## config.mk

```make
export PLATFORM = asap7
export DESIGN_NAME = beta_alu_issue
export DESIGN_NICKNAME = d
export VERILOG_FILES = /design/src/rtl/beta_alu_issue.sv
export SDC_FILE = /design/constraint.sdc
export NUM_CORES = 1
export LEC_CHECK = 0
export CAP_MARGIN = 30
export CORE_MARGIN = 1.5
export CORE_UTILIZATION = 45
export CORNER = WC
export CTS_CLUSTER_SIZE = 14
export DETAILED_ROUTE_END_ITERATION = 8
export DONT_BUFFER_PORTS = 1
export SYNTH_ARGS = -nofsm -noshare
export SYNTH_HDL_FRONTEND = slang
export SYNTH_SLANG_ARGS = --single-unit
```

## constraint.sdc

```tcl
# times in ps, capacitances in fF
create_clock -name clk -period 396 [get_ports clk]
set_clock_uncertainty 10 [all_clocks]
set_input_delay 0 -clock clk [delete_from_list [all_inputs] [get_ports clk]]
set_output_delay 0 -clock clk [all_outputs]
set_load 1 [all_outputs]
```

## src/rtl/beta_alu_issue.sv

```systemverilog
// Beta OP/OPC issue stage: decodes one instruction into ALU operands (S1), then
// captures the ALU result into a writeback packet (S2). Both sides are valid/ready.
module beta_alu_issue #(
    parameter int                DATA_W         = 32,
    parameter logic [DATA_W-1:0] ILLEGAL_RESULT = 32'h0000_0000
) (
    input  logic              clk,
    input  logic              rst_n,

    input  logic              in_valid,
    output logic              in_ready,
    input  logic [31:0]       in_instr,
    input  logic [DATA_W-1:0] in_ra_data,
    input  logic [DATA_W-1:0] in_rb_data,

    output logic [DATA_W-1:0] alu_a,
    output logic [DATA_W-1:0] alu_b,
    output logic [3:0]        alu_fn,
    input  logic [DATA_W-1:0] alu_c,

    output logic              out_valid,
    input  logic              out_ready,
    output logic [4:0]        out_rc,
    output logic [DATA_W-1:0] out_data,
    output logic              out_we,
    output logic              out_illegal
);

    typedef struct packed {
        logic [DATA_W-1:0] a;
        logic [DATA_W-1:0] b;
        logic [3:0]        fn;
        logic [4:0]        rc;
        logic              illegal;
    } s1_t;

    localparam logic [4:0] R31 = 5'd31;

    logic              s1_valid;
    s1_t               s1;
    s1_t               dec;
    logic              s2_adv;
    logic              accept;

    logic [5:0]        opcode;
    logic              is_op;
    logic              is_opc;
    logic              fn_reserved;
    logic [DATA_W-1:0] lit_sext;
    logic              unused_ra_idx;

    // Ra/Rb indices are resolved by the register file upstream; only the data arrives here.
    assign unused_ra_idx = ^in_instr[20:16];

    assign s2_adv   = !out_valid || out_ready;
    assign in_ready = !s1_valid || s2_adv;
    assign accept   = in_valid && in_ready;

    assign opcode      = in_instr[31:26];
    assign is_op       = (opcode[5:4] == 2'b10);
    assign is_opc      = (opcode[5:4] == 2'b11);
    assign fn_reserved = (opcode[2:0] == 3'b111);
    assign lit_sext    = {{(DATA_W-16){in_instr[15]}}, in_instr[15:0]};

    always_comb begin
        // NOTE: every field gets a default before any branch so no latch is inferred.
        dec         = '0;
        dec.rc      = in_instr[25:21];
        dec.illegal = 1'b1;
        if ((is_op || is_opc) && !fn_reserved) begin
            dec.illegal = 1'b0;
            dec.fn      = opcode[3:0];
            dec.a       = in_ra_data;
            dec.b       = is_opc ? lit_sext : in_rb_data;
        end
    end

    // S1: decoded operands, held while the output side stalls.
    always_ff @(posedge clk or negedge rst_n) begin
        if (!rst_n) begin
            // NOTE: the S1 payload is reset too, because it drives alu_* directly and
            // those must read zero while in reset.
            s1_valid <= 1'b0;
            s1       <= '0;
        end else if (accept) begin
            // NOTE: non-blocking updates let S1 take the new word on the same edge that
            // S2 samples the old S1 contents, giving full throughput with no bubble.
            s1_valid <= 1'b1;
            s1       <= dec;
        end else if (s2_adv) begin
            s1_valid <= 1'b0;
        end
    end

    assign alu_a  = s1.a;
    assign alu_b  = s1.b;
    assign alu_fn = s1.fn;

    // S2: writeback packet; payload only changes when a real S1 entry moves in.
    always_ff @(posedge clk or negedge rst_n) begin
        if (!rst_n) begin
            out_valid   <= 1'b0;
            out_rc      <= '0;
            out_data    <= '0;
            out_we      <= 1'b0;
            out_illegal <= 1'b0;
        end else if (s2_adv) begin
            out_valid <= s1_valid;
            if (s1_valid) begin
                out_rc      <= s1.rc;
                out_data    <= s1.illegal ? ILLEGAL_RESULT : alu_c;
                out_we      <= !s1.illegal && (s1.rc != R31);
                out_illegal <= s1.illegal;
            end
        end
    end

endmodule

```

## asap7_excerpts/config.mk

```make
# Excerpt of asap7/config.mk
# A value set with ?= is a default, which the design's own settings replace.
export DONT_USE_CELLS          = *x1p*_ASAP7* *xp*_ASAP7*
export DONT_USE_CELLS          += SDF* ICG*
export PLACE_DENSITY ?= 0.60
export MIN_ROUTING_LAYER       ?= M2
export MIN_CLK_ROUTING_LAYER   ?= M4
export MAX_ROUTING_LAYER       ?= M7
```

## asap7_excerpts/tech.lef

```lef
# Excerpt of asap7/lef/asap7_tech_1x_201209.lef
LAYER M1
  TYPE ROUTING ;
  DIRECTION VERTICAL ;
  PITCH 0.036 ;
  WIDTH 0.018 ;
END M1
LAYER M2
  TYPE ROUTING ;
  DIRECTION HORIZONTAL ;
  WIDTH 0.018 ;
  PITCH 0.045 0.036 ;
END M2
LAYER M3
  TYPE ROUTING ;
  DIRECTION VERTICAL ;
  PITCH 0.036 ;
  WIDTH 0.018 ;
END M3
LAYER M4
  TYPE ROUTING ;
  DIRECTION HORIZONTAL ;
  PITCH 0.048 ;
  WIDTH 0.024 ;
END M4
LAYER M5
  TYPE ROUTING ;
  DIRECTION VERTICAL ;
  PITCH 0.048 ;
  WIDTH 0.024 ;
END M5
LAYER M6
  TYPE ROUTING ;
  DIRECTION HORIZONTAL ;
  PITCH 0.064 ;
  WIDTH 0.032 ;
END M6
LAYER M7
  TYPE ROUTING ;
  DIRECTION VERTICAL ;
  PITCH 0.064 ;
  WIDTH 0.032 ;
  TYPE ROUTING ;
  DIRECTION VERTICAL ;
END M7
# Excerpt of asap7/lef/asap7sc7p5t_28_R_1x_220121a.lef
SITE asap7sc7p5t
  CLASS CORE ;
  SIZE 0.054 BY 0.270 ;
END asap7sc7p5t
```

## asap7_excerpts/setRC.tcl

```tcl
# Excerpt of asap7/setRC.tcl
# Resistance in kohm and capacitance in fF, per um of wire. Final timing uses extracted values instead.
set_layer_rc -layer M2 -resistance 4.62311E-02 -capacitance 1.84542E-01
set_layer_rc -layer M3 -resistance 3.63251E-02 -capacitance 1.53955E-01
set_layer_rc -layer M4 -resistance 2.03083E-02 -capacitance 1.89434E-01
set_layer_rc -layer M5 -resistance 1.93005E-02 -capacitance 1.71593E-01
set_layer_rc -layer M6 -resistance 1.18619E-02 -capacitance 1.76146E-01
set_layer_rc -layer M7 -resistance 1.25311E-02 -capacitance 1.47030E-01
set_wire_rc -signal -resistance 3.23151E-02 -capacitance 1.73323E-01
set_wire_rc -clock -resistance 5.13971E-02 -capacitance 1.44549E-01
```

## asap7_excerpts/cells.lib

```liberty
/* An excerpt, not the whole library; the values are those that the flow read. Cells: for some kinds
   of gate, the type with the most total area after synthesis of run 1. Some cells of the worst
   setup path after layout of run 1 are included. Some of that path's arcs have their delay table,
   in full. The other tables are samples, cut to their first index points. Units and nominal
   conditions, the same in each file, are given once. Other cells, attributes and tables are
   omitted. */
/* asap7/lib/NLDM/asap7sc7p5t_AO_RVT_SS_nldm_211120.lib.gz */
library (asap7sc7p5t_AO_RVT_SS_nldm_211120) {
  delay_model : table_lookup;
  capacitive_load_unit (1,ff);
  leakage_power_unit : "1pW";
  time_unit : "1ps";
  voltage_unit : "1V";
  nom_temperature : 100;
  nom_voltage : 0.63;
  operating_conditions (PVT_0P63V_100C) {
    process : 1;
    temperature : 100;
    voltage : 0.63;
  }
  power_lut_template (power_template_7x7_x1) {
    variable_1 : input_transition_time;
    variable_2 : total_output_net_capacitance;
  }
  cell (AO22x2_ASAP7_75t_R) {
    area : 0.1458;
    leakage_power () {
      value : 2634.74;
    }
    pin (Y) {
      direction : output;
      function : "(A1 * A2) + (B1 * B2)";
      internal_power () {
        related_pin : "B2";
        when : "(!A1 * !A2 * B1)";
        rise_power (power_template_7x7_x1) {
          index_1 ("5, 10, 20");
          index_2 ("1.44, 2.88");
          values ( \
            "0.133477, 0.139363", \
            "0.131545, 0.136921", \
            "0.127918, 0.132802" \
          );
        }
      }
    }
    pin (A1) {
      direction : input;
      capacitance : 0.470834;
      rise_capacitance : 0.470834;
      fall_capacitance : 0.46931;
    }
    pin (A2) {
      direction : input;
      capacitance : 0.516788;
      rise_capacitance : 0.513191;
      fall_capacitance : 0.516788;
    }
    pin (B1) {
      direction : input;
      capacitance : 0.504317;
      rise_capacitance : 0.504317;
      fall_capacitance : 0.497997;
    }
    pin (B2) {
      direction : input;
      capacitance : 0.543511;
      rise_capacitance : 0.543511;
      fall_capacitance : 0.543232;
    }
  }
}
/* asap7/lib/NLDM/asap7sc7p5t_INVBUF_RVT_SS_nldm_220122.lib.gz */
library (asap7sc7p5t_INVBUF_RVT_SS_nldm_211120) {
  cell (BUFx2_ASAP7_75t_R) {
    area : 0.0729;
    leakage_power () {
      value : 1885.9;
    }
    pin (Y) {
      direction : output;
      function : "A";
    }
    pin (A) {
      direction : input;
      capacitance : 0.5065;
      rise_capacitance : 0.5065;
      fall_capacitance : 0.506375;
    }
  }
  cell (INVx1_ASAP7_75t_R) {
    area : 0.04374;
    leakage_power () {
      value : 707.158;
    }
    pin (Y) {
      direction : output;
      function : "!A";
    }
    pin (A) {
      direction : input;
      capacitance : 0.578766;
      rise_capacitance : 0.578766;
      fall_capacitance : 0.578112;
    }
  }
}
/* asap7/lib/NLDM/asap7sc7p5t_OA_RVT_SS_nldm_211120.lib.gz */
library (asap7sc7p5t_OA_RVT_SS_nldm_211120) {
  lu_table_template (delay_template_7x7_x1) {
    variable_1 : input_net_transition;
    variable_2 : total_output_net_capacitance;
  }
  cell (OA21x2_ASAP7_75t_R) {
    area : 0.10206;
    pin (Y) {
      direction : output;
      function : "(A1 * B) + (A2 * B)";
      timing () {
        related_pin : "A2";
        timing_sense : positive_unate;
        timing_type : combinational;
        cell_fall (delay_template_7x7_x1) {
          index_1 ("5, 10, 20, 40, 80, 160, 320");
          index_2 ("1.44, 2.88, 5.76, 11.52, 23.04, 46.08, 92.16");
          values ( \
            "36.3542, 41.6425, 50.3107, 65.4492, 93.8916, 149.887, 261.491", \
            "37.5115, 42.8057, 51.4947, 66.6282, 95.089, 151.069, 262.691", \
            "40.2472, 45.5464, 54.2292, 69.3836, 97.8438, 153.856, 265.462", \
            "46.4492, 51.7218, 60.1648, 75.3019, 103.77, 159.76, 271.35", \
            "56.8295, 62.3002, 71.2346, 86.4536, 114.849, 170.728, 282.341", \
            "70.5312, 76.339, 85.5369, 101.148, 129.934, 185.633, 297.183", \
            "88.6394, 95.0506, 104.884, 120.912, 149.792, 206.081, 318.103" \
          );
        }
      }
    }
    pin (A1) {
      direction : input;
      capacitance : 0.513005;
      rise_capacitance : 0.508331;
      fall_capacitance : 0.513005;
    }
    pin (A2) {
      direction : input;
      capacitance : 0.542924;
      rise_capacitance : 0.542924;
      fall_capacitance : 0.542145;
    }
    pin (B) {
      direction : input;
      capacitance : 0.531608;
      rise_capacitance : 0.531608;
      fall_capacitance : 0.525547;
    }
  }
}
/* asap7/lib/NLDM/asap7sc7p5t_SEQ_RVT_SS_nldm_220123.lib */
library (asap7sc7p5t_SEQ_RVT_SS_nldm_220123) {
  lu_table_template (delay_template_7x7) {
    variable_1 : input_net_transition;
    variable_2 : total_output_net_capacitance;
  }
  power_lut_template (passive_power_template_7x1) {
    variable_1 : input_transition_time;
  }
  cell (DFFASRHQNx1_ASAP7_75t_R) {
    area : 0.37908;
    leakage_power () {
      value : 4004.39;
    }
    pin (QN) {
      direction : output;
      function : "IQN";
      timing () {
        related_pin : "CLK";
        timing_sense : non_unate;
        timing_type : rising_edge;
        cell_rise (delay_template_7x7) {
          index_1 ("5, 10, 20, 40, 80, 160, 320");
          index_2 ("0.72, 1.44, 2.88, 5.76, 11.52, 23.04, 46.08");
          values ( \
            "75.4111, 83.5419, 97.0244, 119.339, 158.132, 232.379, 380.235", \
            "77.2531, 85.3986, 98.8772, 121.191, 159.987, 234.236, 382.081", \
            "80.9714, 89.1247, 102.605, 124.919, 163.711, 237.961, 385.814", \
            "87.9139, 96.0466, 109.524, 131.846, 170.7, 245.036, 392.446", \
            "98.813, 106.946, 120.426, 142.748, 181.592, 255.913, 403.476", \
            "114.235, 122.371, 135.837, 158.144, 196.988, 271.286, 418.959", \
            "135.732, 143.872, 157.338, 179.663, 218.5, 292.651, 440.443" \
          );
        }
      }
    }
    pin (CLK) {
      direction : input;
      capacitance : 0.433982;
      rise_capacitance : 0.433982;
      fall_capacitance : 0.433396;
      internal_power () {
        when : "(!D * !RESETN * !SETN * !QN)";
        rise_power (passive_power_template_7x1) {
          index_1 ("5, 10, 20");
          values ( \
            "0.212268, 0.210696, 0.208206" \
          );
        }
      }
    }
    pin (D) {
      direction : input;
      capacitance : 0.527811;
      rise_capacitance : 0.527811;
      fall_capacitance : 0.521693;
    }
    pin (RESETN) {
      direction : input;
      capacitance : 0.704025;
      rise_capacitance : 0.704025;
      fall_capacitance : 0.701066;
    }
    pin (SETN) {
      direction : input;
      capacitance : 1.02641;
      rise_capacitance : 1.02641;
      fall_capacitance : 1.0259;
    }
    ff (IQN,IQNN) {
      clear : "!SETN";
      clocked_on : "CLK";
      next_state : "!D";
      preset : "!RESETN";
    }
  }
}
/* asap7/lib/NLDM/asap7sc7p5t_SIMPLE_RVT_SS_nldm_211120.lib.gz */
library (asap7sc7p5t_SIMPLE_RVT_SS_nldm_211120) {
  lu_table_template (delay_template_7x7_x1) {
    variable_1 : input_net_transition;
    variable_2 : total_output_net_capacitance;
  }
  cell (NOR2x1_ASAP7_75t_R) {
    area : 0.08748;
    pin (Y) {
      direction : output;
      function : "(!A * !B)";
      timing () {
        related_pin : "A";
        timing_sense : negative_unate;
        timing_type : combinational;
        cell_fall (delay_template_7x7_x1) {
          index_1 ("5, 10, 20, 40, 80, 160, 320");
          index_2 ("0.72, 1.44, 2.88, 5.76, 11.52, 23.04, 46.08");
          values ( \
            "12.0386, 15.6286, 22.8026, 36.8278, 64.767, 120.513, 231.886", \
            "13.7228, 17.4208, 24.5666, 38.6405, 66.4963, 122.243, 233.643", \
            "17.4058, 21.118, 28.2535, 42.3532, 70.3399, 125.952, 237.205", \
            "23.6587, 28.3449, 35.9602, 49.8647, 77.89, 133.478, 244.721", \
            "32.5823, 38.8807, 49.1963, 65.5221, 93.3472, 148.663, 259.699", \
            "45.3184, 54.0087, 68.5181, 90.6727, 124.382, 180.645, 290.304", \
            "63.9678, 75.7201, 95.4401, 126.185, 173.026, 242.659, 353.637" \
          );
        }
      }
    }
    pin (A) {
      direction : input;
      capacitance : 0.940205;
      rise_capacitance : 0.913092;
      fall_capacitance : 0.940205;
    }
    pin (B) {
      direction : input;
      capacitance : 0.955654;
      rise_capacitance : 0.955654;
      fall_capacitance : 0.953931;
    }
  }
}
```

== Word level (Yosys, flattened, before mapping) ==
Index checks and enable logic that the tools add are counted.

* Input bits: 132
* Output and inout port bits: 109
* Flip-flop bits (word level): 115
* Word-level logic and storage cells: 33

* Equal/unequal tests: 4
* Reductions and logical operators: 12
* Mux-type cells: 6

{| class="wikitable"
|+ Operator list
! cell !! count
|-
| 68-bit 2-to-1 mux || 1
|-
| 32-bit 2-to-1 mux || 2
|-
| 5-bit inequality test, second input constant || 1
|-
| 2-bit equality test, second input constant || 2
|-
| 1-bit zero test || 4
|-
| 3-bit equality test, second input constant || 1
|-
| 1-bit logical AND || 3
|-
| 1-bit logical OR || 3
|-
| 1-bit 2-to-1 mux || 3
|-
| 2-bit AND reduction || 1
|-
| 2-bit nonzero test || 1
|}

== Depth between registers and ports, before layout ==
Gate-level depths: netlist of run 1.

* Depth in word-level cells: 5
* Gate-level depth with buffers: 7
* Depth with buffers taken out: 3

== Worst setup path after synthesis of run 1 ==
Ideal clock, no wire load.

* Path kind: register to register
* From: register out_valid
* To: register out_data[11]
* Period minus slack after synthesis: 364.9 ps
* Arrival time: 320.6 ps
* Cell stages (with the launch flop): 6
* Slack: 31.1 ps
* Buffers on the path: 2
* Library setup time: 34.3 ps
* Required time: 351.7 ps
* Cell sequence: DFFASRHQNx1 -> NOR2x1 -> NOR2x1 -> BUFx2 -> BUFx2 -> OA21x2

* Cells in the longest elaborated chain, start to end: 3

{| class="wikitable"
|+ Ends and longest elaborated chain
! item !! line !! RTL
|-
| from (decl) || 21 || <nowiki>output logic out_valid,</nowiki>
|-
| from (signal assigned) || 108 || <nowiki>out_valid <= s1_valid;</nowiki>
|-
| 1-bit zero test || 55 || <nowiki>assign s2_adv = !out_valid || out_ready;</nowiki>
|-
| 1-bit logical OR || 55 ||
|-
| 2-bit AND reduction (no line) || - ||
|-
| to (signal assigned) || 111 || <nowiki>out_data <= s1.illegal ? ILLEGAL_RESULT : alu_c;</nowiki>
|-
| to (decl) || 24 || <nowiki>output logic [DATA_W-1:0] out_data,</nowiki>
|}

No other way between the ends.
A chain may end at the register's enable or synchronous reset.

== Worst setup path in the final report of run 1 ==
* From: register s1_valid
* To: register out_data[31]

* Cells in the longest elaborated chain, start to end: 1

{| class="wikitable"
|+ Ends and longest elaborated chain
! item !! line !! RTL
|-
| from (decl) || 39 || <nowiki>logic s1_valid;</nowiki>
|-
| from (signal assigned) || 83 || <nowiki>s1_valid <= 1'b0;</nowiki>
|-
| from (signal assigned) || 88 || <nowiki>s1_valid <= 1'b1;</nowiki>
|-
| from (signal assigned) || 91 || <nowiki>s1_valid <= 1'b0;</nowiki>
|-
| 2-bit AND reduction (no line) || - ||
|}

No other way between the ends.

== The excerpt's cells in the synthesized netlist of run 1 ==
{| class="wikitable"
|+ Cells by type
! cell !! count !! area (µm²)
|-
| DFFASRHQNx1 || 115 || 43.594
|-
| AO22x2 || 59 || 8.602
|-
| BUFx2 || 95 || 6.926
|-
| INVx1 || 109 || 4.768
|-
| OA21x2 || 40 || 4.082
|-
| NOR2x1 || 7 || 0.612
|-
| other types (17) || 156 || 14.944
|-
| all cells || 581 || 83.529
|}

== Worst setup path after layout of run 1, arc by arc ==
Loads are pin plus wire capacitance. Wire resistance can move a delay away from a plain table lookup.

* Path kind: register to register
* Clock arrival at the launching flip-flop: 119.8 ps

{| class="wikitable"
|+ Arc by arc
! cell !! pins !! edge in and out !! input wire delay (ps) !! input slew (ps) !! fanout !! output load (fF) !! cell delay (ps) !! output arrival (ps)
|-
| DFFASRHQNx1 || CLK to QN || rise to rise || 0.0 || 19.9 || 4 || 2.78 || 101.6 || 221.4
|-
| BUFx3 || A to Y || rise to rise || 0.2 || 61.2 || 37 || 26.71 || 89.5 || 311.1
|-
| NOR2x1 || A to Y || rise to fall || 9.3 || 146.3 || 2 || 1.82 || 55.1 || 375.4
|-
| BUFx5 || A to Y || fall to fall || 0.1 || 55.2 || 15 || 10.28 || 60.2 || 435.7
|-
| OA21x2 || A2 to Y || fall to fall || 2.0 || 35.6 || 1 || 1.04 || 43.6 || 481.3
|}

* Arrival time: 481.4 ps
* Required time: 494.7 ps
* Slack: 13.3 ps

==> run summary, run 1 <==
The run finished, with violations left. The checks that failed: hold timing. Setup violations remaining at the end of the flow were counted as 0.

The global-route track usage on M3 is 15.67%. The critical path endpoint category is a register. The total CTS buffers came out at 17. The number of placed I/O pins is 241. The clock tree root driver cell is BUFx4_ASAP7_75t_R. The aggregate global routing overflow came out at 0.

The path with the worst hold slack has its endpoint at alu_b[8]$_DFFE_PN0P_. The die extent in x came out at 16.62 µm. Buffers placed on the I/O ports in this run total 0. The number of placement rows is 50. After synthesis, the netlist uses 23 different library cells. The M2 capacity usage during global routing is 17.35%. The setup slack of the worst register-to-register path came out at 13 ps.

For this block, the initial DRC count from the detailed router was 179. At the pin with the least slew margin, the transition time is 308.1 ps. Data arrives at the worst endpoint at 481 ps. The vertical extent of the die is 16.62 µm. The number of global-route vias before repair is 5538. The critical path starts at s1_valid$_DFFE_PN0P_. The number of instances in the synthesized netlist came out at 581. The fraction of the core area covered by cells at the end of the flow is 62.35%. The clock-pin slew of the registers on the worst-case setup and hold paths came out at 21 ps.

The average instance area after synthesis is 0.1438 µm². The total power after layout is 0.7866 mW. The share of the clock period used by the worst path came out at 96.64%. In this run, synthesis produced a sequential element count of 115. The H-tree was split into 4 levels. The pre-antenna-repair detailed-routing pass consisted of 4 iterations. The share of power burned in registers is 34.3%.

The warning count from the yosys run is 1. Counting instances, the worst hold path has a depth of 4. After synthesis the cells add up to 83.53 µm². The routed design could run at a clock period as short as 382.7 ps. The maximum frequency from static timing analysis is 2.613 GHz. The die area came out at 276.4 µm². The sequential fraction of the synthesis area came out at 52.19%. The count of pins over their slew limit was 0. The length in cells of the worst reg-to-reg path is 4. The placeable core area is 183.7 µm². The clock latency on the worst-skew pair came out at 122 ps. The required time of the worst setup path came out at 495 ps.

The detailed-route DRC error count came out at 0. The area growth from synthesis to final layout is 37.13%. The leakage power of the design came out at 1133 nW. The kind of critical path is reg -> reg. The global routing stage identified its most utilized layer as M2.

The hold path startpoint is in_instr[8]. Dividing total power by cell area gives a power density of 6868 mW/mm². In this run the worst hold path is classified as in -> reg.

The number of nets in the finished design is 1085. The maximum fanout encountered on the critical timing path is 37. The tightest hold margin is -53.35 ps. The detailed placement HPWL came out at 1370 µm.

The first global-routing pass estimated 2956 µm of wire. The origin of the critical flop-to-flop path is s1_valid$_DFFE_PN0P_. In this run switching power makes up 28.01% of total power. The routed design has 2198 µm of wire.

The TritonCTS clock tree is done. The post-route netlist has 53.01% of its cells at a drive strength greater than 1. The global routing usage on M4 is 4.708%. The via count normalized by instance count is 6.331. In this run the power spent charging and discharging nets is 0.2203 mW. After routing, the total negative slack on setup checks comes to 0 ps. The destination of the worst register-to-register timing path is out_data[31]$_DFFE_PN0P_. The tool flagged a number of max-cap violations equal to 0. The relative slew slack came out at 3.714%.

Setup slack on the critical path of the routed design comes to 13.30 ps. Setup repair after global routing left no endpoint under its margin. The worst setup path is launched from a register.

The number of clock sinks came out at 115. The internal portion of the total power is 0.5652 mW. The share of power burned in the clock network came out at 39.9%. The routed wirelength normalized by instance count came out at 2.066 µm. The pin count of the biggest net entering global routing is 116.

The routability congestion estimate from global placement is 0.5425. The overall global routing resource usage came out at 8.429%. The initial core utilization came out at 45.47%.

The part of the power in combinational logic is 25.8%. The count of nets left with antenna violations once routing finished came out at 0. The worst-case setup slack after placement came out at 18.23 ps. The number of antenna diodes in the final layout is 0.

The worst-case vdd ir drop came out at 2.799 mV. The number of buffers on the longest clock path is 2. The count of endpoints failing hold in the final timing report is 78. The total number of vias came out at 6736.
-- stage by stage --
stage          instance area, µm²  cells
3_3_place_gp                85.25    708
6_report                    114.5   1064
3_5_place_dp                85.25    708
5_1_grt                     114.5   1064
2_1_floorplan               88.52    695
4_1_cts                     101.6    886
-- registers in the layout, indices dropped and copies added, names as in the netlist --
register	flops
alu_a	32
alu_b	32
out_data	32
s1	6
out_rc	5
alu_fn	4
out_illegal	1
out_valid	1
out_we	1
s1_valid	1
-- layout make-up --
class                           count  area, µm²
Clock inverter                      5     0.4374
Fill cell                         866      69.17
Inverter                          109      4.768
Sequential cell                   115      43.59
Tap cell                          100      2.916
Tie cell                          115      5.030
Clock buffer                       25      4.884
Timing Repair Buffer              346      26.11
Multi-Input combinational cell    249      26.80
-- timing repair --
| action | in CTS | in global routing |
|---|---|---|
| endpoints found under the hold margin | 230 | 104 |
| setup endpoints to repair | 0 | 0 |
| hold buffers | 148 | 178 |
| setup buffers | 0 | 0 |
-- critical path: stages, from the launching register on --
cell and delay, ps:
DFFASRHQNx1_ASAP7_75t_R 102, BUFx3_ASAP7_75t_R 90, NOR2x1_ASAP7_75t_R 55, BUFx5_ASAP7_75t_R 60, OA21x2_ASAP7_75t_R 44
-- cells in the mapped netlist --
cell / number / area share (%)
AND2x2_ASAP7_75t_R: 32 / 3.4
AND3x1_ASAP7_75t_R: 16 / 1.7
AND3x4_ASAP7_75t_R: 1 / 0.24
AO21x1_ASAP7_75t_R: 39 / 4.1
AO22x1_ASAP7_75t_R: 9 / 1.4
AO22x2_ASAP7_75t_R: 59 / 10
AOI21x1_ASAP7_75t_R: 7 / 0.98
BUFx12f_ASAP7_75t_R: 1 / 0.31
BUFx2_ASAP7_75t_R: 95 / 8.3
BUFx3_ASAP7_75t_R: 8 / 0.84
BUFx6f_ASAP7_75t_R: 3 / 0.52
DFFASRHQNx1_ASAP7_75t_R: 115 / 52
INVx1_ASAP7_75t_R: 109 / 5.7
NAND2x1_ASAP7_75t_R: 1 / 0.10
NAND2x2_ASAP7_75t_R: 1 / 0.17
NAND3x1_ASAP7_75t_R: 1 / 0.19
NOR2x1_ASAP7_75t_R: 7 / 0.73
OA21x2_ASAP7_75t_R: 40 / 4.9
OA31x2_ASAP7_75t_R: 1 / 0.26
OR2x2_ASAP7_75t_R: 1 / 0.10
OR3x1_ASAP7_75t_R: 33 / 3.5
OR4x1_ASAP7_75t_R: 1 / 0.12
TIEHIx1_ASAP7_75t_R: 1 / 0.052
-- worst max-delay path by stage --
stage / to / slack (ps) / depth (start not counted)
after global routing: alu_a[30]$_DFFE_PN0P_ / 3 / 4
after CTS: alu_a[26]$_DFFE_PN0P_ / 14 / 4
final: out_data[31]$_DFFE_PN0P_ / 13 / 4
after floorplan: out_data[11]$_DFFE_PN0P_ / 31 / 5
after detailed placement: alu_a[24]$_DFFE_PN0P_ / 18 / 4
after global placement: alu_a[12]$_DFFE_PN0P_ / 24 / 4
-- placed cells by master (no fill, tap or decap), types with 9 or more instances in the layout --
cell                     synthesis  final
AND2x2_ASAP7_75t_R              32     32
AND3x1_ASAP7_75t_R              16     16
AO21x1_ASAP7_75t_R              39     39
AO22x1_ASAP7_75t_R               9      9
AO22x2_ASAP7_75t_R              59     59
BUFx10_ASAP7_75t_R               0     20
BUFx2_ASAP7_75t_R               95    331
DFFASRHQNx1_ASAP7_75t_R        115    115
INVx1_ASAP7_75t_R              109    109
OA21x2_ASAP7_75t_R              40     40
OR3x1_ASAP7_75t_R               33     33
TIEHIx1_ASAP7_75t_R              1    115
-- power by group through the flow --
stage          Clock, mW  Combinational (mW)  Sequential [mW]
2_1_floorplan          0               0.141            0.272
3_3_place_gp           0               0.138            0.273
3_5_place_dp           0               0.139            0.274
4_1_cts            0.317               0.171            0.270
5_1_grt            0.327               0.214            0.272
6_report           0.314               0.203            0.270
-- routing by layer --
layer / part of all wire, % / wire length, µm
M2: 33 / 726
M3: 49 / 1086
M4: 12 / 253
M5: 6.0 / 131
M6: 0 / 0
M7: 0 / 0
-- cells by family after synthesis --
kind of cell           synth area share [%]
AOI/OAI and AO/OA                     21.92
buffers and inverters                 15.67
DFF                                   52.19
other                               0.05237
and+or+nand+nor                       10.16
Note: power is estimated with default switching activity, not from simulation.
==> run 2, diff against run 1 <==
Settings changed: CELL_PAD_IN_SITES_DETAIL_PLACEMENT set to 0, CELL_PAD_IN_SITES_GLOBAL_PLACEMENT set to 2, CORE_UTILIZATION 45 to 40, PLACE_DENSITY_LB_ADDON set to 0.1.
==> run 2 against run 1 <==
- via count is 2.7% lower
- critical path type unchanged
- worst setup slack better by 0.096 ps
- largest power group unchanged
- the flow still finishes with violations (hold timing)
- global-route usage is 0.53 points lower
==> run summary, run 2 (synthesized netlist as in run 1, its figures left out) <==
The flow ran to the end, but the final reports show violations. The checks that failed: hold timing. The total number of vias came to 6556 (-2.7%). The total of fill cells in the finished design came out at 1129 (+30%).

TritonCTS built the clock tree. The wire length of the first global-routing pass is 3019 µm (+2.1%). The maximum fanout encountered on the critical timing path came out at 20 (-46%). The total CTS buffers came out at 17 (unchanged). The number of nets in the finished design came out at 1091 (+0.55%). The die extent in x came out at 17.45 µm (+5.0%). The library cells used most frequently in the layout, excluding fill and tap cells, are BUFx2_ASAP7_75t_R (335), DFFASRHQNx1_ASAP7_75t_R (115), TIEHIx1_ASAP7_75t_R (115), INVx1_ASAP7_75t_R (109), AO22x2_ASAP7_75t_R (59). The number of buffer and inverter instances along the worst setup path came out at 2 (unchanged). The critical path goes through OR3x1 > NAND2x2 > BUFx4f > AO22x2 > BUFx2. The area growth from synthesis to final layout is 38.16%. The number of diodes added for antenna fixing is 0 (unchanged).

The clock latency on the worst-skew pair is 121 ps (about the same). Broken down by cell family, the worst path's largest delay share belongs to flip-flops. The count of endpoints failing hold in the final timing report is 120 (+54%). The share of the clock period used by the worst path came out at 96.62% (about the same). The leakage power of the design came to 1151 nW (+1.6%).

The maximum frequency from static timing analysis came out at 2.614 GHz (about the same). The residual antenna-violating net count after detailed routing is 0 (unchanged). Setup repair after global routing left no endpoint under its margin. The number of clock sinks came out at 115 (unchanged). The sum of negative setup slack came out at 0 ps (unchanged). The initial core utilization was 40.48% (-5.0 points). The detailed placement HPWL came out at 1438 µm (+5.0%). The aggregate global routing overflow is 0 (unchanged). The total power after layout came out at 0.7774 mW (-1.2%). The delay of the slowest critical-path stage came out at 113 ps (+12 ps). The die area is 304.5 µm² (+10%). The origin of the worst setup path is s1_valid$_DFFE_PN0P_. The relative slew slack is 45.90% (+42 points). The clock-pin slew of the registers on the worst-case setup and hold paths came out at 22 ps (about the same). The min-delay analysis places its worst path in the category in -> reg. The overall global routing resource usage is 7.901% (-0.53 points). The number of buffers added for setup after CTS came to 0 (unchanged). The detailed-route DRC error count came to 0 (unchanged).

The worst-case vdd ir drop is 3.031 mV (+8.3%). The final critical-path required period is 382.6 ps (-0.09640 ps). The routed wirelength normalized by instance count is 1.993 µm (-3.5%). The routed wire length came out at 2148 µm (-2.3%). The worst hold path begins at in_instr[8]. The post-route non-filler standard cell count came out at 1078 (+1.3%). The count of pins over their slew limit came out at 0 (unchanged). The number of global-route vias before repair was 5607 (+1.2%). The number of cells in the design after placement is 712 (+0.56%). The number of I/O port buffers is 0 (unchanged). The share of post-route cells with drive strength above 1 came out at 53.40% (+0.39 points). The clock tree root driver cell is BUFx4_ASAP7_75t_R. The count of endpoints failing setup in the final report is 0 (unchanged). The iteration count of the initial detailed-routing pass was 4 (unchanged). For this design, the slowest cell found on the critical path is DFFASRHQNx1_ASAP7_75t_R.

The critical path endpoint category is a register. The number of placement rows is 53 (+6.0%). The vertical extent of the die is 17.45 µm (+5.0%).

The pin count of the biggest net entering global routing came out at 116 (unchanged). The worst register-to-register path begins at s1_valid$_DFFE_PN0P_. The required time of the worst setup path was 473 ps (-22 ps). The number of buffers on the longest clock path is 2 (unchanged).

The tightest hold margin came out at -54.57 ps (-1.217 ps). The total power divided by cell area was 6737 mW/mm² (-1.9%). The placeable core area came out at 206.3 µm² (+12%).

The kind of critical path is reg -> reg. The number of placed I/O pins came out at 241 (unchanged). STA classifies the critical path startpoint as a register. The endpoint arrival time on the critical path is 460 ps (-22 ps).

The level count of the clock H-tree came out at 4 (unchanged). The count of max-cap constraint violations is 0 (unchanged). The routability congestion estimate from global placement is 0.5447 (+0.41%).

The slew of the pin with the lowest slew margin came to 173.1 ps (-135.0 ps). The via count normalized by instance count is 6.082 (-3.9%). The most common library cell in the layout ignoring fill and taps is BUFx2_ASAP7_75t_R.

The DRC marker count from the first detailed-route iteration came out at 95 (-47%).
## run 2: cell types whose count changed in the layout (fill, tap and decap cells not counted), moves of 2 or more
cell                previous run  this run
INVx4_ASAP7_75t_R              1         6
BUFx2_ASAP7_75t_R            331       335
BUFx4f_ASAP7_75t_R             0         3
BUFx10_ASAP7_75t_R            20        18
INVx5_ASAP7_75t_R              2         0
## run 2: metal layers
layer / up-vias / part of all wire, % / wire length [µm] / track usage [%]
M1: 2455 / - / - / -
M2: 3516 / 33 / 710 / 15.76
M3: 435 / 48 / 1028 / 15.15
M4: 146 / 13 / 275 / 4.710
M5: 2 / 6.2 / 134 / 3.429
M6: 2 / 0 / 0 / 0
M7: - / 0 / 0 / 0
## run 2: layout make-up
type / instances / area [µm²] / share of cell area [%]
clock buffers: 22 / 4.301 / 3.727
clock inverters: 10 / 0.8602 / 0.7454
inverters: 109 / 4.768 / 4.131
multi-input cells: 249 / 26.80 / 23.22
flip-flops and latches: 115 / 43.59 / 37.78
well taps: 106 / 3.091 / 2.678
tie cells: 115 / 5.030 / 4.359
repair buffers: 352 / 26.96 / 23.36
## run 2: where the power goes
| part | internal [mW] | switching, mW | total (mW) |
|---|---|---|---|
| combinational | 0.109 | 0.0956 | 0.206 |
| clock | 0.185 | 0.118 | 0.302 |
| sequential | 0.256 | 0.0132 | 0.269 |
| total | 0.550 | 0.226 | 0.777 |
## run 2: through the flow
stage / hold slack (ps) / util [%] / instance area, µm² / setup WS (ps)
after detailed placement: -35.16 / 41.30 / 85.22 / 22.92
after floorplan: -38.25 / - / 88.52 / 31.14
after global placement: -34.80 / 41.30 / 85.22 / 29.31
after CTS: -107.4 / 49.21 / 101.5 / 13.55
after global routing: -60.33 / 55.93 / 115.4 / 4.867
final: -54.57 / 55.93 / 115.4 / 13.39
## run 2: tightest hold or removal path: cells and delay by family
kind,cells,cell delay (ps)
AOI/OAI and AO/OA,2,53
buffers and inverters,1,26
and+or+nand+nor,1,20
## run 2: worst paths after layout
kind / cells past startpoint / endpoint / slack (ps)
worst max-delay path: 5 / alu_b[14]$_DFFE_PN0P_ / 13
worst min-delay path: 4 / alu_b[8]$_DFFE_PN0P_ / -55
worst max register to register: 5 / alu_b[14]$_DFFE_PN0P_ / 13
worst min register to register: 1 / out_rc[3]$_DFFE_PN0P_ / 75
max in group asynchronous: 6 / alu_a[21]$_DFFE_PN0P_ / 245
min in group asynchronous: 5 / alu_a[18]$_DFFE_PN0P_ / -29
## run 2: timing repair
action	CTS	global route
hold endpoints to repair	230	150
endpoints found under the setup margin	0	9
hold buffers	150	183
==> run 3, diff against run 2 <==
Settings changed: ABC_AREA set to 1, CORE_UTILIZATION 40 to 39, SETUP_SLACK_MARGIN set to 50.0.
==> run 3 against run 2 <==
- the run still ends with hold timing unresolved
- die area is 9.9% higher
- core utilization rose by 1.1 points
- synthesized cell count is 19% higher
- final cell count is 18% higher
- fmax is 5.9% higher
- synthesized area rose by 9.2%
- sequential share of layout area down 4.6 points
- worst setup slack better by 21 ps
- critical endpoint is now alu_a[21]$_DFFE_PN0P_
==> run summary, run 3 <==
The number of placement rows is 56 (+5.7%). TritonCTS built the clock tree. The routability congestion estimate from global placement came out at 0.5352 (-1.7%). STA classifies the critical path endpoint as a register.

In this run the clock root is driven by a BUFx4_ASAP7_75t_R. The final critical-path required period came out at 361.4 ps (-21.20 ps). The share of the clock period used by the worst path is 91.26% (-5.4 points). The number of cells traversed by the worst hold path came out at 4 (unchanged). The total power after layout came out at 0.7789 mW (+0.19%). The setup slack of the worst register-to-register path came to 35 ps (+21 ps). The vertical extent of the die is 18.29 µm (+4.8%). The detailed-route DRC error count is 0 (unchanged). The total CTS buffers came out at 17 (unchanged).

The iteration count of the initial detailed-routing pass came to 4 (unchanged). The sequential fraction of the synthesis area came to 47.81% (-4.4 points). The number of instances in the synthesized netlist came out at 690 (+19%). The clock latency on the worst-skew pair came out at 121 ps (about the same). The tightest hold margin is -85.51 ps (-30.94 ps). The placeable core area is 230.2 µm² (+12%). The library cell used most frequently in the layout, excluding fill and tap cells, is BUFx2_ASAP7_75t_R. The count of endpoints failing hold in the final timing report is 79 (-34%). The routed wirelength normalized by instance count is 1.880 µm (-5.7%). The endpoint arrival time on the critical path came out at 437 ps (-22 ps). The final reports fail on hold timing.

The cell family with the largest share of critical-path delay is flip-flops. The clock-pin slew of the registers on the worst-case setup and hold paths came to 23 ps (about the same). The worst-case vdd ir drop is 2.493 mV (-18%).

The slowest stage of the critical path belongs to the cell DFFASRHQNx1_ASAP7_75t_R. Yosys attributes the largest share of cell area to DFFASRHQNx1_ASAP7_75t_R (48%), OAI21x1_ASAP7_75t_R (18%), INVx1_ASAP7_75t_R (8.7%). Summed over all instances, the cell type with the most area after synthesis is DFFASRHQNx1_ASAP7_75t_R.

The detailed placement HPWL was 1526 µm (+6.1%). The slew of the pin with the lowest slew margin came out at 303.1 ps (+130.0 ps). The maximum frequency from static timing analysis is 2.767 GHz (+5.9%). The run finished, with violations left. The signal on the critical path passes through NOR2x2 > BUFx6f > AOI21x1 > NAND2x2 > BUFx10 > OAI21x1. The count of max-cap constraint violations is 0 (unchanged). The M4 layer wire length in the routed design came out at 272 µm (-1.1%). The required time of the worst setup path came out at 472 ps (about the same). The number of distinct library cell variants in the gate-level netlist after synthesis was 18 (-22%). The count of pins over their slew limit is 0 (unchanged). The initial core utilization came to 39.60% (-0.88 points). The number of diodes added for antenna fixing is 0 (unchanged). The relative slew slack was 5.269% (-41 points). The via count normalized by instance count is 5.827 (-4.2%). The destination of the worst hold path is alu_a[19]$_DFFE_PN0P_.

The wire length of the first global-routing pass is 3340 µm (+11%). The number of nets in the finished design is 1278 (+17%). INVx1_ASAP7_75t_R is the most common cell in the netlist. The aggregate global routing overflow is 0 (unchanged). The total number of vias came out at 7406 (+13%). The setup path with the least slack is of type reg -> reg. The number of register bits inferred by synthesis is 115 (unchanged).

The min-delay analysis places its worst path in the category in -> reg. The fraction of synthesis flops using an asynchronous set or reset pin is 100.0% (unchanged). The leakage power of the design is 1343 nW (+17%).

The wire length on M3 is 1161 µm (+13%). The number of buffers on the longest clock path is 2 (unchanged). The area of the mapped netlist is 91.18 µm² (+9.2%). In this run the most critical hold path is launched from in_ra_data[19]. The average instance area after synthesis came out at 0.1321 µm² (-8.1%). The share of post-route cells with drive strength above 1 came out at 43.66% (-9.7 points). The length in cells of the worst reg-to-reg path came out at 6 (+1).

The number of I/O port buffers is 0 (unchanged). The total power divided by cell area came out at 5927 mW/mm² (-12%). The number of buffer and inverter instances along the worst setup path is 2 (unchanged).

Leaving out fill and tap cells, the most frequent cells in the layout are BUFx2_ASAP7_75t_R (399), INVx1_ASAP7_75t_R (179), OAI21x1_ASAP7_75t_R (144), DFFASRHQNx1_ASAP7_75t_R (115), TIEHIx1_ASAP7_75t_R (115). The predominant post-synthesis flop cell is DFFASRHQNx1_ASAP7_75t_R. The sum of negative setup slack came out at 0 ps (unchanged).

The maximum fanout encountered on the critical timing path came out at 23 (+15%). The number of placed I/O pins came to 241 (unchanged). The die extent in x came to 18.29 µm (+4.8%). The routed wire length is 2389 µm (+11%). The endpoint identified for the worst register-to-register timing path is alu_a[21]$_DFFE_PN0P_.

The number of global-route vias before repair came out at 6192 (+10%). The level count of the clock H-tree came to 4 (unchanged). The residual antenna-violating net count after detailed routing is 0 (unchanged). The DRC marker count from the first detailed-route iteration is 111 (+17%). The delay of the slowest critical-path stage was 100 ps (-14 ps). Compared with the post-synthesis result, the final layout area differs by 44.13%. The warning count from the yosys run was 1 (unchanged). Ranked by instance count, the synthesized netlist is headed by INVx1_ASAP7_75t_R (182), OAI21x1_ASAP7_75t_R (144), DFFASRHQNx1_ASAP7_75t_R (115). The origin of the critical flop-to-flop path is out_valid$_DFFE_PN0P_. The wire length on M2 is 824 µm (+16%).

The top-area cell type share of the netlist area came out at 47.81% (-4.4 points). The number of clock sinks is 115 (unchanged). The count of endpoints failing setup in the final report came out at 0 (unchanged). The pin count of the biggest net entering global routing came to 116 (unchanged). The overall global routing resource usage is 7.850% (-0.052 points). The die area came to 334.5 µm² (+9.9%).

Routed signal wires occupy layers up through M5. Setup repair after global routing could not meet its margin everywhere. STA classifies the critical path startpoint as a register.
run 3: cell families (layout without fill, tap and decap cells):
logic type	count (synthesis)	after routing	share of synthesized area [%]
buffers and inverters	287	642	17.52
AO/OA/AOI/OAI	186	186	24.67
flip-flops	115	115	47.81
AND/OR/NAND/NOR	101	101	9.946
other	1	115	0.04797
run 3: cell type report:
| class | count | area (µm²) |
|---|---|---|
| inverters | 182 | 8.034 |
| clock buffers | 21 | 4.184 |
| repair buffers | 428 | 34.18 |
| clock inverters | 11 | 1.487 |
| flip-flops and latches | 115 | 43.59 |
| tie cells | 115 | 5.030 |
| multi-input cells | 287 | 31.65 |
| well taps | 112 | 3.266 |
| fillers | 1261 | 98.82 |
run 3: power breakdown:
group / internal [mW] / leakage [nW] / switching [mW]
sequential: 0.241 / 243 / 0.0169
combinational: 0.0947 / 996 / 0.114
clock: 0.185 / 104 / 0.127
run 3: worst max-delay path by stage:
stage	cells after the start	end	slack, ps	start
2_1_floorplan	6	alu_a[11]$_DFFE_PN0P_	41	out_valid$_DFFE_PN0P_
3_3_place_gp	5	alu_b[30]$_DFFE_PN0P_	29	out_valid$_DFFE_PN0P_
3_5_place_dp	5	out_data[13]$_DFFE_PN0P_	23	out_valid$_DFFE_PN0P_
4_1_cts	4	in_ready	32	out_valid$_DFFE_PN0P_
5_1_grt	6	alu_a[23]$_DFFE_PN0P_	23	out_valid$_DFFE_PN0P_
6_report	6	alu_a[21]$_DFFE_PN0P_	35	out_valid$_DFFE_PN0P_
run 3: worst min-delay path: stages:
cell,delay [ps]
BUFx2_ASAP7_75t_R,23
INVx1_ASAP7_75t_R,10
BUFx2_ASAP7_75t_R,25
OAI21x1_ASAP7_75t_R,12
run 3: stage by stage:
step / cell area [µm²] / utilization [%] / std cells / setup slack [ps]
after floorplan: 96.32 / - / 804 / 40.69
after global placement: 93.18 / 40.47 / 828 / 28.72
after detailed placement: 93.18 / 40.47 / 828 / 23.17
after CTS: 114.5 / 49.71 / 1049 / 31.58
after global routing: 131.4 / 57.08 / 1271 / 23.29
final: 131.4 / 57.08 / 1271 / 34.59
run 3: what timing repair did:
item                                    CTS  global route
hold endpoints to repair                230           109
setup buffers                            10             2
pin swaps                                 9             4
endpoints found under the setup margin  112           111
hold buffers                            177           214
cloned                                    2             6
run 3: metal layers:
layer  track usage, %  vias to the layer above
M1                  -                     2825
M2              16.13                     4015
M3              14.63                      433
M4              4.700                      133
M5              3.421                        0
M6                  0                        0
M7                  0                        -
